File: src/rtl/quarter_wave_nco.sv
// Quarter-wave NCO: phase accumulator plus one shared table port, rebuilding signed cos/sin.
// Latency: 3 cycles from a latch (IDLE+en) to out_valid; one sample every 3 cycles when streaming.
// Backpressure: HOLD keeps out_valid, samples and accumulator stable until out_ready.
module quarter_wave_nco #(
  parameter int PHASE_W = 16
) (
  input  logic               clk,
  input  logic               rst,
  input  logic               en,
  input  logic [PHASE_W-1:0] fcw,
  input  logic [PHASE_W-1:0] phase_off,
  input  logic               sync,
  output logic [15:0]        lut_addr,
  input  logic [7:0]         lut_data,
  output logic               out_valid,
  input  logic               out_ready,
  output logic [7:0]         cos_out,
  output logic [7:0]         sin_out
);

  typedef enum logic [1:0] {IDLE, FETCH_C, FETCH_S, HOLD} state_t;

  state_t             state_q;
  logic [PHASE_W-1:0] acc_q, acc_d;
  logic [PHASE_W-1:0] acc_base;
  logic [9:0]         ph_q, ph_d;
  logic [7:0]         cos_q, sin_q;
  logic [15:0]        lut_addr_q;
  logic               out_valid_q;
  logic               latch;
  logic [7:0]         lut_neg;

  // Odd quadrants read the table mirrored (255-k) for cos, straight for sin.
  function automatic logic [7:0] cos_index(input logic [9:0] p);
    return p[8] ? ~p[7:0] : p[7:0];
  endfunction

  function automatic logic [7:0] sin_index(input logic [9:0] p);
    return p[8] ? p[7:0] : ~p[7:0];
  endfunction

  // A sample starts from IDLE, or from HOLD on the same edge its predecessor transfers.
  assign latch   = en && ((state_q == IDLE) || ((state_q == HOLD) && out_ready));
  assign lut_neg = -lut_data;

  // Accumulator next state and latched phase; sync zeroes the accumulator seen by this edge.
  always_comb begin
    acc_base = sync ? '0 : acc_q;
    ph_d     = 10'((acc_base + phase_off) >> (PHASE_W - 10));
    acc_d    = latch ? (acc_base + fcw) : acc_base;
  end

  // Sequencer: latch phase, fetch cos then sin through the shared port, hold until accepted.
  always_ff @(posedge clk) begin
    if (rst) begin
      state_q     <= IDLE;
      acc_q       <= '0;
      ph_q        <= '0;
      cos_q       <= '0;
      sin_q       <= '0;
      lut_addr_q  <= '0;
      out_valid_q <= 1'b0;
    end else begin
      acc_q <= acc_d;
      case (state_q)
        IDLE: begin
          if (latch) begin
            ph_q       <= ph_d;
            lut_addr_q <= {8'b0, cos_index(ph_d)};
            state_q    <= FETCH_C;
          end
        end
        FETCH_C: begin
          // cos is negated in quadrants 1 and 2
          cos_q      <= (ph_q[9] ^ ph_q[8]) ? lut_neg : lut_data;
          lut_addr_q <= {8'b0, sin_index(ph_q)};
          state_q    <= FETCH_S;
        end
        FETCH_S: begin
          // sin is negated in quadrants 2 and 3
          sin_q       <= ph_q[9] ? lut_neg : lut_data;
          lut_addr_q  <= '0;
          out_valid_q <= 1'b1;
          state_q     <= HOLD;
        end
        HOLD: begin
          if (out_ready) begin
            out_valid_q <= 1'b0;
            if (latch) begin
              ph_q       <= ph_d;
              lut_addr_q <= {8'b0, cos_index(ph_d)};
              state_q    <= FETCH_C;
            end else begin
              state_q <= IDLE;
            end
          end
        end
        default: state_q <= IDLE;
      endcase
    end
  end

  assign lut_addr  = lut_addr_q;
  assign out_valid = out_valid_q;
  assign cos_out   = cos_q;
  assign sin_out   = sin_q;

endmodule

File: config.mk
export PLATFORM = ihp-sg13g2
export DESIGN_NAME = quarter_wave_nco
export DESIGN_NICKNAME = d
export VERILOG_FILES = /design/src/rtl/quarter_wave_nco.sv
export SDC_FILE = /design/constraint.sdc
export NUM_CORES = 1
export LEC_CHECK = 0
export ABC_AREA = 1
export BUFFER_PORTS_ARGS = -buffer_cell sg13g2_buf_2
export CORE_ASPECT_RATIO = 0.6
export CORE_MARGIN = 20
export CORE_UTILIZATION = 52
export CTS_CLUSTER_SIZE = 7
export DETAILED_ROUTE_END_ITERATION = 16
export PLACE_DENSITY = 0.85
export SYNTH_ARGS = -nofsm -noshare
export SYNTH_HDL_FRONTEND = slang
export SYNTH_SLANG_ARGS = --single-unit
export TNS_END_PERCENT = 10
File: constraint.sdc
create_clock -name clk -period 1.92 [get_ports clk]
set_clock_uncertainty 0.05 [all_clocks]
set_input_delay 0.48 -clock clk [delete_from_list [all_inputs] [get_ports clk]]
set_output_delay 0.48 -clock clk [all_outputs]
set_load 0.02 [all_outputs]
## Word level (Yosys, flattened, before mapping)

Cells that the tools add are included.

| cells by class | value |
|---|---|
| add/subtract/negate cells | 3 |
| equal/unequal tests | 5 |
| muxes and demuxes | 18 |
| bitwise logic cells | 3 |
| reduce and logical (&&, ||, !) cells | 9 |

Operators with widths:

| operator | number |
|---|---|
| 16-bit two-way mux | 4 |
| 16-bit case mux with 4 select lines | 1 |
| 16-bit adder | 2 |
| 8-bit two-way mux | 4 |
| 10-bit two-way mux | 2 |
| 10-bit case mux with 2 select lines | 1 |
| 8-bit NOT | 2 |
| 8-bit negation | 1 |
| 2-bit case mux with 4 select lines | 1 |
| 2-bit AND reduction | 3 |
| 2-bit equality test (second input constant) | 2 |
| 2-bit two-way mux | 2 |
| 2-bit != test (second input constant) | 2 |
| 2-bit nonzero test | 2 |
| 2-bit by 1-bit equality test with 1-bit output (second input constant) | 1 |
| 1-bit logical AND | 2 |
| 2-bit logical NOT | 1 |
| 1-bit two-way mux | 2 |
| 1-bit case mux with 2 select lines | 1 |
| 1-bit logical OR | 1 |
| 1-bit XOR | 1 |

| word-level totals | value |
|---|---|
| register bits after elaboration | 61 |
| input bits | 45 |
| output and inout port bits | 33 |
| word-level logic and storage cells | 45 |

## Depth between registers and ports, before layout

Gate-level depths: netlist of run 1.

| depth | value |
|---|---|
| word-level depth | 7 |
| gate-level depth with buffers | 24 |
| mapped depth without buffers | 24 |

## Worst setup path after synthesis of run 1

No wires, ideal clock.

| timing | value |
|---|---|
| path type | input to register |
| start point | input sync |
| end point | register lut_addr_q[3], in the netlist lut_addr[3] |
| setup time | 123 ps |
| arrival time | 1897 ps |
| setup slack | -150 ps |
| cell stages on the path | 24 |
| path buffers | 1 |
| path through | inv_8 nand2_1 inv_2 a22oi_1 nand2_1 nand2_1 o21ai_1 nand3_1 nand2_2 nand2_1 nand2_2 nand3_1 nand2_2 nand3_1 nand2_2 nand3_1 nand2_1 nand2_1 nand2_1 nand2_1 buf_8 xor2_1 nand2_1 a21oi_1 |

| between the ends | value |
|---|---|
| longest elaborated chain between the ends | 7 |

Ends and longest elaborated chain:

| element | RTL line | RTL |
|---|---|---|
| start, declared | 12 | `input logic sync,` |
| 16-bit two-way mux (*) | 48 | `acc_base = sync ? '0 : acc_q;` |
| 16-bit adder (*) | 49 | `ph_d = 10'((acc_base + phase_off) >> (PHASE_W - 10));` |
| 8-bit NOT | 35 | `return p[8] ? ~p[7:0] : p[7:0];` |
| 8-bit two-way mux (*) | 35 |  |
| 16-bit two-way mux (*) | 67, 89 |  |
| 16-bit two-way mux | 87 | `if (out_ready) begin` |
| 16-bit case mux with 4 select lines (*) | 65 | `case (state_q)` |
| end signal, assigned | 69 | `lut_addr_q <= {8'b0, cos_index(ph_d)};` |
| end signal, assigned | 76 | `lut_addr_q <= {8'b0, sin_index(ph_q)};` |
| end signal, assigned | 91 | `lut_addr_q <= {8'b0, cos_index(ph_d)};` |
| end, declared | 28 | `logic [15:0] lut_addr_q;` |

Every way passes the cells marked *; elsewhere a longest branch is shown, timed or not. The select of a mux whose other input is x is not followed.
A chain may end at the register's enable or synchronous reset.

## Final worst setup path of run 1

| timing | value |
|---|---|
| start point | input sync |
| end point | register lut_addr_q[5], in the netlist lut_addr[5] |

The elaborated chain is that of the path after synthesis.

==> results.rst, run 1 <==
.. list-table::
   :header-rows: 1

   * - Metric
     - Value
   * - Outcome
     - complete, but fails checks
   * - Violations in the final reports
     - setup timing
   * - TritonCTS clock tree
     - done
   * - I/O pin count
     - 78
   * - Number of max-fanout violations in the final report
     - 0
   * - Number of maximum-capacitance violations
     - 0
   * - Reg-to-reg setup timing slack
     - -0.26 ns
   * - Max frequency
     - 428 MHz
   * - Net Sw Power
     - 0.000858 W
   * - Top area cells in the synthesized netlist
     - dfrbpq_1, nand2_1, a21oi_1
   * - Leading post-synthesis cells by instance count
     - nand2_1, a21oi_1, inv_1
   * - Maximum buffer depth of the clock tree
     - 2
   * - Clock edge transition at the registers on the reported setup and hold paths
     - 0.04 ns
   * - Time the worst path needs with I/O delays and setup
     - 2.33 ns
   * - Most common flop cell mapped by yosys
     - dfrbpq_1
   * - Combinational family with the most area after synthesis
     - simple AND/OR/NAND/NOR gates
   * - DRC violations left
     - 0
   * - Hold Crit Endpoint
     - cos_out[6]
   * - Final hold vios
     - 0
   * - Routed vias/inst
     - 5.93
   * - Area taken by multi-input logic gates
     - 3750 sq um
   * - Type of element capturing the critical path
     - register
   * - Required time of the critical path
     - 1.93 ns
   * - Sequential fraction of design power
     - 0.540
   * - Routed via count
     - 4842
   * - Clock share of power
     - 0.200
   * - Cell Int Power
     - 0.00233 W
   * - RSZ-0062 raised after global routing
     - yes
   * - Part of the power in combinational logic
     - 0.260
   * - Total Wirelength
     - 19900 um
   * - Measured slew at the worst slew-check pin
     - 0.325 ns
   * - Number of failing setup endpoints in the final timing report
     - 20
   * - DIE AREA
     - 24100 sq um
   * - Global-route wire length before repair
     - 28400 um
   * - Die outline height
     - 128 um
   * - Antenna violations before repair
     - 0
   * - Switching share of power
     - 0.269
   * - Nature of the critical path startpoint
     - input pin
   * - Number of synthesized register bits
     - 53
   * - Peak fanout along the critical path
     - 8
   * - Clock insertion delay at the later pin of the skew report
     - 0.18 ns
   * - Hold Buf Count CTS
     - 0
   * - Total of warnings raised by yosys
     - 1
   * - Cell variety after synth
     - 27
   * - Via count of the first global-routing pass
     - 4467
   * - Post-synthesis compound-gate area fraction
     - 0.197
   * - VDD IR max
     - 5.72 mV
   * - Most used standard cell by instance count after synthesis
     - nand2_1
   * - DR iter-0 viols
     - 402
   * - Count of buffers from port buffering
     - 69
   * - Instance count along the most critical hold path
     - 2
   * - Final core area utilization
     - 0.763
   * - Share of the cycle needed by the critical path after routing
     - 1.22
   * - Leftover overflow at the end of global routing
     - 0
   * - Area share of and/or/nand/nor cells after synthesis
     - 0.246
   * - Inserted Diodes
     - 0
   * - Fillers
     - 515
   * - Number of pins with negative max-slew slack in the final report
     - 0
   * - Initial cell density of the core
     - 0.555
   * - Multiplexer share of the synthesized area
     - 0
   * - Area taken by flip-flops and latches
     - 2600 sq um
   * - Cells after Synth
     - 539
   * - Critical path class
     - in2reg
   * - Critical R2R Capture
     - lut_addr[5]
   * - Origin of the worst min-delay path
     - cos_out[6]
   * - Core outline area
     - 12200 sq um
   * - Cell taking the most area after synthesis
     - dfrbpq_1
   * - Leak Pwr
     - 248 nW
   * - Share of layout cells above drive strength 1
     - 0.183
   * - Syn avg cell area
     - 12.6 sq um
   * - Avg WL per Cell
     - 24.4 um
   * - RD Place Congestion
     - 0.514
   * - DR pass1 iterations
     - 5
   * - Syn-to-layout area delta
     - 37.5%
   * - CP arrival
     - 2.35 ns
   * - Total number of clock tree sinks
     - 53
   * - Post-Syn Area
     - 6780 sq um
   * - # nets final
     - 860
   * - Root buffer cell
     - buf_8
   * - Final antenna-violating net count
     - 0
   * - Sequential-to-total area share from yosys stat
     - 0.383
   * - H-tree depth reported by CTS
     - 3
   * - PwrDens
     - 342 nW/um^2
   * - HPWL after detailed placement
     - 12900 um
   * - Tap Cells
     - 0
   * - Site Rows
     - 22
   * - Worst Setup Slack, final
     - -0.414 ns
   * - Xor and xnor area share after synthesis
     - 0.0877
   * - Inserted Clock Buffers
     - 9
   * - Dpl ws
     - -0.521 ns
   * - Pin count of the biggest net entering global routing
     - 9
   * - GRT Total Usage
     - 0.103
   * - Relative slew slack
     - 0.870
   * - Area share of the largest cell type after synthesis
     - 0.383
   * - Length in cells of the worst reg-to-reg path
     - 21
   * - Critical register-to-register path startpoint
     - acc_q[0]
   * - Kind of path behind the tightest hold check
     - reg2reg
   * - Width of the die
     - 187 um
[power by group through the flow]
| stage | Combinational, W | Sequential (W) | Clock, W |
|---|---|---|---|
| 6_report | 0.000830 | 0.00172 | 0.000640 |
| 4_1_cts | 0.000738 | 0.00172 | 0.000642 |
| 5_1_grt | 0.000896 | 0.00173 | 0.000677 |
| 2_1_floorplan | 0.000403 | 0.00176 | 0 |
| 3_3_place_gp | 0.000659 | 0.00173 | 0 |
| 3_5_place_dp | 0.000696 | 0.00173 | 0 |
[stage by stage]
step	hold slack, ns	total power, W	cell area (sq um)	setup TNS, ns	cells
2_1_floorplan	0.266	0.00216	7210	-1.37	598
3_3_place_gp	0.230	0.00239	8560	-4.53	767
3_5_place_dp	0.231	0.00243	8560	-7.02	767
4_1_cts	0.241	0.00310	9130	-2.29	813
5_1_grt	0.265	0.00330	9320	-8.06	816
6_report	0.250	0.00319	9320	-5.26	816
[placed cells by master, fill, tap and decap left out, drive strengths merged]
| cell type | n |
|---|---|
| a22oi | 2 |
| nand2 | 107 |
| a21o | 7 |
| nor3 | 2 |
| nor2 | 52 |
| a21oi | 74 |
| dfrbpq | 53 |
| buf | 241 |
| tiehi | 53 |
| nand2b | 16 |
| xnor2 | 27 |
| nand3 | 19 |
| o21ai | 59 |
| inv | 67 |
| nand4 | 1 |
| nor2b | 12 |
| tielo | 8 |
| xor2 | 14 |
| and3 | 1 |
| a221oi | 1 |
[state kept, by name (all words and copies together) (netlist names)]
register and count:
acc_q 16, ph_q 10, cos_out 8, lut_addr 8, sin_out 8, state_q 2
out_valid 1
[kinds of logic (layout without fill, tap and decap cells)]
| kind of cell | count (synthesis) | count (layout) |
|---|---|---|
| simple gates | 210 | 210 |
| compound gates | 143 | 143 |
| buf+inv | 90 | 308 |
| flops | 53 | 53 |
| xor+xnor | 41 | 41 |
| other cells | 2 | 61 |
[timing repair]
action,in CTS,in global routing
setup endpoints to repair,16,22
resized for setup,16,41
pin swaps,3,9
setup buffers,35,7
cloned,0,0
[cell type report]
cell class / count / share of cell area
Sequential cell: 53 / 0.278
Tie cell: 61 / 0.0475
Clock buffer: 9 / 0.0228
Clock inverter: 3 / 0.00175
Multi-Input combinational cell: 394 / 0.402
Inverter: 64 / 0.0393
Timing Repair Buffer: 232 / 0.208
[routing by layer]
| metal | vias to the layer above | GRT usage | wire [um] |
|---|---|---|---|
| Metal1 | 2262 | - | - |
| Metal2 | 2192 | 0.269 | 9580 |
| Metal3 | 378 | 0.144 | 7690 |
| Metal4 | 10 | 0.0187 | 2540 |
| Metal5 | - | 0 | 79 |
[how the worst max path moves through the flow]
stage,startpoint,end,slack (ns)
6_report,sync,lut_addr[5],-0.41
5_1_grt,sync,lut_addr[5],-0.53
4_1_cts,sync,lut_addr[5],-0.23
3_5_place_dp,sync,lut_addr[5],-0.52
3_3_place_gp,sync,lut_addr[0],-0.34
2_1_floorplan,sync,acc_q[14],-0.15
[worst max-delay path, stage by stage]
cell and delay, ns:
buf_16 0.06, inv_8 0.03, buf_1 0.13, nand2_1 0.14, nand2_1 0.09, nor2b_1 0.17
nand2_2 0.08, nand2_2 0.04, nand3_1 0.11, nand2_2 0.06, nand3_1 0.11, nand2_2 0.06
nand3_1 0.13, nand2_2 0.07, nand3_1 0.10, nand2_2 0.07, buf_8 0.09, xor2_1 0.15
nand2_2 0.10, a21oi_2 0.07
(Power assumes the default switching activity.)
==> inputs of run 2 (changes only) <==
==> constraint.sdc (replaced) <==
create_clock -name clk -period 1.92 [get_ports clk]
set_clock_uncertainty 0.05 [all_clocks]
set_input_delay 0.096 -clock clk [delete_from_list [all_inputs] [get_ports clk]]
set_output_delay 0.096 -clock clk [all_outputs]
set_load 0.02 [all_outputs]
==> run 2 against run 1 <==
The flow still finishes with violations (setup timing). Clock-buffer cell count stayed put. Sequential power hardly changed. Power is 4.1% lower. Worst hold slack worse by 0.19 ns. Sequential cell count stayed put. Final area is 7.6% lower. Global-route usage is 1.3 points lower. Critical endpoint is now lut_addr[6]. Worst setup slack better by 0.27 ns. Clock power is 1% lower. Sequential share of layout area is 2.3 points higher. Via count is 16% lower.
==> results.rst, run 2 (synthesis results as in run 1) <==
.. list-table::
   :header-rows: 1

   * - Metric
     - Value
   * - Outcome
     - complete, but fails checks
   * - Violations in the final reports
     - setup timing
   * - TritonCTS clock tree
     - done
   * - Via count of the first global-routing pass
     - 4100
   * - Share of layout cells above drive strength 1
     - 0.151
   * - Final antenna-violating net count
     - 0
   * - Number of pins with negative max-slew slack in the final report
     - 0
   * - Measured slew at the worst slew-check pin
     - 0.290 ns
   * - HPWL after detailed placement
     - 12700 um
   * - Fillers
     - 588
   * - Final hold vios
     - 0
   * - Avg WL per Cell
     - 21.4 um
   * - Part of the power in combinational logic
     - 0.232
   * - Area taken by multi-input logic gates
     - 3660 sq um
   * - Inserted Diodes
     - 0
   * - Tap Cells
     - 0
   * - Total number of clock tree sinks
     - 53
   * - DR iter-0 viols
     - 235
   * - Initial cell density of the core
     - 0.555
   * - H-tree depth reported by CTS
     - 3
   * - Die outline height
     - 128 um
   * - Switching share of power
     - 0.252
   * - DRC violations left
     - 0
   * - Worst Setup Slack, final
     - -0.145 ns
   * - RSZ-0062 raised after global routing
     - yes
   * - Leak Pwr
     - 274 nW
   * - Max frequency
     - 484 MHz
   * - Critical path cell sequence
     - nand2_1 -> nand2b_1 -> nand3_1 -> nand2_1 -> nand2_2 -> o21ai_1 -> nand3_1 -> nand2_2 -> nand2_2 -> nand2_2 -> nand3_1 -> nand2_2 -> nand3_1 -> nand2_2 -> nand3_1 -> buf_1 -> buf_1 -> buf_1 -> buf_1 -> nand2b_2 -> xor2_1 -> nand2_2 -> a21oi_2
   * - Net Sw Power
     - 0.000770 W
   * - Number of max-fanout violations in the final report
     - 0
   * - Nature of the critical path startpoint
     - register
   * - Total Wirelength
     - 16000 um
   * - Cell Int Power
     - 0.00229 W
   * - Sequential fraction of design power
     - 0.562
   * - Clock share of power
     - 0.206
   * - Time the worst path needs with I/O delays and setup
     - 2.06 ns
   * - Leftover overflow at the end of global routing
     - 0
   * - Critical path class
     - reg2reg
   * - Type of element capturing the critical path
     - register
   * - Most common cell type on the critical path
     - nand2_2
   * - DIE AREA
     - 24100 sq um
   * - Site Rows
     - 22
   * - Critical path's top delay family
     - simple AND/OR/NAND/NOR gates
   * - VDD IR max
     - 4.78 mV
   * - Inserted Clock Buffers
     - 9
   * - Number of maximum-capacitance violations
     - 0
   * - Routed via count
     - 4071
   * - Width of the die
     - 187 um
   * - Largest registers ranked by flip-flop count
     - acc_q x16, ph_q x10
   * - Count of buffers from port buffering
     - 69
   * - Maximum buffer depth of the clock tree
     - 2
   * - Clock insertion delay at the later pin of the skew report
     - 0.18 ns
   * - Most common library cell in the layout ignoring fill and taps
     - buf_1
   * - Area post-placement
     - 8180 sq um
   * - Root buffer cell
     - buf_8
   * - Count of buffering cells on the critical path with inverters included
     - 4
   * - Flip-flop count of the largest register after layout
     - 16
   * - Largest reg by FF count
     - acc_q
   * - GRT Total Usage
     - 0.0894
   * - Required time of the critical path
     - 1.92 ns
   * - Post-layout instance area
     - 8610 sq um
   * - Pin count of the biggest net entering global routing
     - 9
   * - Global-route wire length before repair
     - 25000 um
   * - Clock edge transition at the registers on the reported setup and hold paths
     - 0.03 ns
   * - DR pass1 iterations
     - 5
   * - # nets final
     - 790
   * - I/O pin count
     - 78
   * - Delay of the slowest cell on the worst path
     - 0.20 ns
   * - Routed vias/inst
     - 5.46
   * - Number of failing setup endpoints in the final timing report
     - 13
   * - Dpl ws
     - -0.133 ns
   * - Antenna violations before repair
     - 0
   * - Kind of path behind the tightest hold check
     - in2reg
   * - Worst Hold Margin
     - 0.0572 ns
   * - Relative slew slack
     - 0.884
   * - Syn-to-layout area delta
     - 27.0%
   * - Share of the cycle needed by the critical path after routing
     - 1.08
   * - Most frequent cells in the layout
     - buf_1, nand2_1, a21oi_1
   * - Peak fanout along the critical path
     - 3
   * - Area taken by flip-flops and latches
     - 2600 sq um
   * - Core outline area
     - 12200 sq um
   * - RD Place Congestion
     - 0.516
   * - CP arrival
     - 2.07 ns
   * - PwrDens
     - 355 nW/um^2
   * - Cell with the largest stage delay on the worst path
     - dfrbpq_2
   * - Total power of the final layout
     - 0.00306 W
## run 2: worst paths after layout
path | endpoint | depth (start not counted) | slack (ns) | start
max | lut_addr[6] | 23 | -0.14 | acc_q[1]
min | state_q[1] | 2 | 0.06 | rst
max reg2reg | lut_addr[6] | 23 | -0.14 | acc_q[1]
min reg2reg | cos_out[5] | 2 | 0.24 | cos_out[5]
## run 2: final cells by class
type	count	share of cell area
Multi-Input combinational cell	394	0.425
Sequential cell	53	0.302
Timing Repair Buffer	162	0.153
Tie cell	61	0.0514
Inverter	64	0.0428
Clock buffer	9	0.0246
Clock inverter	3	0.00190
## run 2: power by group through the flow
stage / clock network, W / logic [W] / registers (W)
5_1_grt: 0.000675 / 0.000782 / 0.00173
3_5_place_dp: 0 / 0.000665 / 0.00173
4_1_cts: 0.000639 / 0.000684 / 0.00172
2_1_floorplan: 0 / 0.000403 / 0.00176
6_report: 0.000631 / 0.000710 / 0.00172
3_3_place_gp: 0 / 0.000633 / 0.00173
## run 2: metal layers
layer	global-route usage	vias to the layer above	routed length [um]
Metal1	-	2112	-
Metal2	0.230	1792	8160
Metal3	0.139	163	6820
Metal4	0.00234	4	974
Metal5	0	-	29
## run 2: through the flow
step,setup TNS [ns],util,cells
after floorplan,0,-,598
after global placement,0,0.670,716
final,-1.23,0.705,746
after detailed placement,-1.00,0.670,716
after global routing,-4.25,0.705,746
after CTS,-0.325,0.698,739
## run 2: what timing repair did
action | in CTS | in global routing
pin swaps | 5 | 7
setup buffers | 11 | 7
endpoints found under the setup margin | 12 | 16
gates resized for setup | 9 | 9
endpoints found under the hold margin | 0 | 0
hold buffers | 0 | 0
==> inputs of run 3 (changes only) <==
--- a/config.mk
+++ b/config.mk
@@ -10,9 +10,10 @@
 export CORE_ASPECT_RATIO = 0.6
 export CORE_MARGIN = 20
 export CORE_UTILIZATION = 52
+export CTS_BUF_LIST = sg13g2_buf_16
 export CTS_CLUSTER_SIZE = 7
 export DETAILED_ROUTE_END_ITERATION = 16
-export PLACE_DENSITY = 0.85
+export PLACE_DENSITY = 0.9
 export SYNTH_ARGS = -nofsm -noshare
 export SYNTH_HDL_FRONTEND = slang
 export SYNTH_SLANG_ARGS = --single-unit
==> run 3 against run 2 <==
The flow still finishes with violations (setup timing). Core utilization is 3.0 points higher. Global-route usage is 0.31 points higher. First-iteration DRC count grew 8.5%. Sequential share of layout area decreased by 1.2 points. Clock power is 60% higher. Register-to-register slack got worse by 0.03 ns. Maximum frequency down 1.7%. Sequential cell count stayed put. Sequential power about the same. Critical endpoint is now lut_addr[7]. Combinational power increased by 3%.
==> results.rst, run 3 (synthesis results as in run 1) <==
.. list-table::
   :header-rows: 1

   * - Metric
     - Value
   * - Area taken by flip-flops and latches
     - 2600 sq um
   * - Count of buffers from port buffering
     - 69
   * - Share of layout cells above drive strength 1
     - 0.165
   * - Measured slew at the worst slew-check pin
     - 0.274 ns
   * - Routed via count
     - 4252
   * - Hold Buf Count CTS
     - 0
   * - DRC violations left
     - 0
   * - VDD IR max
     - 19.2 mV
   * - Routed length on Metal2
     - 8590 um
   * - Most common cell type on the critical path
     - nand2_2
   * - Delay of the slowest cell on the worst path
     - 0.19 ns
   * - Root buffer cell
     - buf_16
   * - DR pass1 iterations
     - 4
   * - Initial cell density of the core
     - 0.555
   * - Worst Hold Margin
     - 0.0533 ns
   * - Required time of the critical path
     - 1.91 ns
   * - # nets final
     - 809
   * - Total Wirelength
     - 16600 um
   * - Largest reg by FF count
     - acc_q
   * - Syn-to-layout area delta
     - 32.5%
   * - Total placed cells including tap cells
     - 717
   * - PwrDens
     - 386 nW/um^2
   * - Area taken by multi-input logic gates
     - 3680 sq um
   * - Clock edge transition at the registers on the reported setup and hold paths
     - 0.02 ns
   * - Number of maximum-capacitance violations
     - 0
   * - Clock share of power
     - 0.292
   * - TritonCTS clock tree
     - done
   * - Sequential fraction of design power
     - 0.498
   * - Cell Int Power
     - 0.00264 W
   * - Routed vias/inst
     - 5.56
   * - Flip-flop count of the largest register after layout
     - 16
   * - Number of failing setup endpoints in the final timing report
     - 14
   * - Nature of the critical path startpoint
     - register
   * - Worst Setup Slack, final
     - -0.180 ns
   * - Largest registers ranked by flip-flop count
     - acc_q x16, ph_q x10
   * - Leak Pwr
     - 260 nW
   * - Inserted Clock Buffers
     - 9
   * - Width of the die
     - 187 um
   * - Sum of Metal4 wire segment lengths after detailed routing
     - 1140 um
   * - Max frequency
     - 476 MHz
   * - Number of max-fanout violations in the final report
     - 0
   * - Count of buffering cells on the critical path with inverters included
     - 3
   * - Leftover overflow at the end of global routing
     - 0
   * - HPWL after detailed placement
     - 12800 um
   * - Outcome
     - complete, but fails checks
   * - Clock insertion delay at the later pin of the skew report
     - 0.16 ns
   * - Critical path class
     - reg2reg
   * - Part of the power in combinational logic
     - 0.210
   * - Total number of clock tree sinks
     - 53
   * - H-tree depth reported by CTS
     - 3
   * - RD Place Congestion
     - 0.513
   * - Final cell count without fillers
     - 765
   * - DR iter-0 viols
     - 255
   * - Time the worst path needs with I/O delays and setup
     - 2.10 ns
   * - DIE AREA
     - 24100 sq um
   * - Number of pins with negative max-slew slack in the final report
     - 0
   * - Type of element capturing the critical path
     - register
   * - Setup TNS Final
     - -1.88 ns
   * - Cell with the largest stage delay on the worst path
     - dfrbpq_2
   * - Pin count of the biggest net entering global routing
     - 9
   * - Share of the cycle needed by the critical path after routing
     - 1.09
   * - Global-route wire length before repair
     - 26100 um
   * - Net Sw Power
     - 0.000826 W
   * - Site Rows
     - 22
   * - Relative slew slack
     - 0.891
   * - CP arrival
     - 2.09 ns
   * - Antenna violations before repair
     - 0
   * - Most frequent cells in the layout
     - buf_1, nand2_1, buf_2
   * - Kind of path behind the tightest hold check
     - in2reg
   * - Maximum buffer depth of the clock tree
     - 2
   * - RSZ-0062 raised after global routing
     - yes
   * - Most common library cell in the layout ignoring fill and taps
     - buf_1
   * - Fillers
     - 570
   * - Final antenna-violating net count
     - 0
   * - GRT Total Usage
     - 0.0925
   * - Critical path's top delay family
     - simple AND/OR/NAND/NOR gates
   * - Tap Cells
     - 0
   * - Switching share of power
     - 0.238
   * - Critical path cell sequence
     - inv_2 -> nor2_2 -> buf_2 -> a22oi_1 -> nand2_1 -> nand2_2 -> o21ai_1 -> nand3_1 -> nand2_2 -> nand2_2 -> nand2_2 -> nand3_1 -> nand2_2 -> nand3_1 -> nand2_2 -> nand3_1 -> nand2_2 -> nand3_1 -> nand2_2 -> buf_2 -> xor2_1 -> nand2_1 -> a21oi_1
   * - Via count of the first global-routing pass
     - 4216
   * - Peak fanout along the critical path
     - 3
   * - Die outline height
     - 128 um
   * - Metal3 routed wirelength
     - 6860 um
   * - I/O pin count
     - 78
   * - Violations in the final reports
     - setup timing
   * - Avg WL per Cell
     - 21.7 um
   * - Final hold vios
     - 0
   * - Dpl ws
     - -0.174 ns
   * - Core outline area
     - 12200 sq um
   * - Inserted Diodes
     - 0
## run 3: cell types whose count changed in the layout (fill, tap and decap cells not counted), sizes merged
| cell | previous run | this run |
|---|---|---|
| buf | 171 | 190 |
## run 3: through the flow
step,total power (W),util,cell area [sq um]
floorplan,0.00216,-,7210
global placement,0.00236,0.670,8190
detailed placement,0.00240,0.670,8190
CTS,0.00344,0.727,8880
global route,0.00359,0.735,8980
finish,0.00346,0.735,8980
## run 3: worst paths after layout
check	startpoint	to	slack, ns	cells past startpoint
max	acc_q[1]	lut_addr[7]	-0.18	23
min	rst	state_q[1]	0.05	2
max reg2reg	acc_q[1]	lut_addr[7]	-0.18	23
min reg2reg	cos_out[6]	cos_out[6]	0.24	2
## run 3: power groups by stage
stage | Sequential, W | Combinational [W] | Clock [W]
2_1_floorplan | 0.00176 | 0.000403 | 0
3_3_place_gp | 0.00173 | 0.000630 | 0
3_5_place_dp | 0.00173 | 0.000664 | 0
4_1_cts | 0.00172 | 0.000693 | 0.00102
5_1_grt | 0.00173 | 0.000803 | 0.00106
6_report | 0.00172 | 0.000729 | 0.00101
## run 3: final cells by class
type	count	share of cell area
multi-input cells	394	0.410
inverters	64	0.0410
clock buffers	9	0.0454
repair buffers	181	0.164
clock inverters	3	0.00182
tie cells	61	0.0493
flip-flops and latches	53	0.289
## run 3: what timing repair did
action,CTS,global route
endpoints found under the hold margin,0,0
setup endpoints to repair,12,19
cloned,0,0
gates resized for setup,9,21
pin swaps,8,15
setup buffers,33,5
## run 3: routing by layer
metal,vias to the layer above,GRT usage,part of all wire
Metal1,2151,-,-
Metal2,1875,0.247,0.52
Metal4,4,0.00623,0.069
Metal5,-,0,0.0025
Metal3,222,0.134,0.41
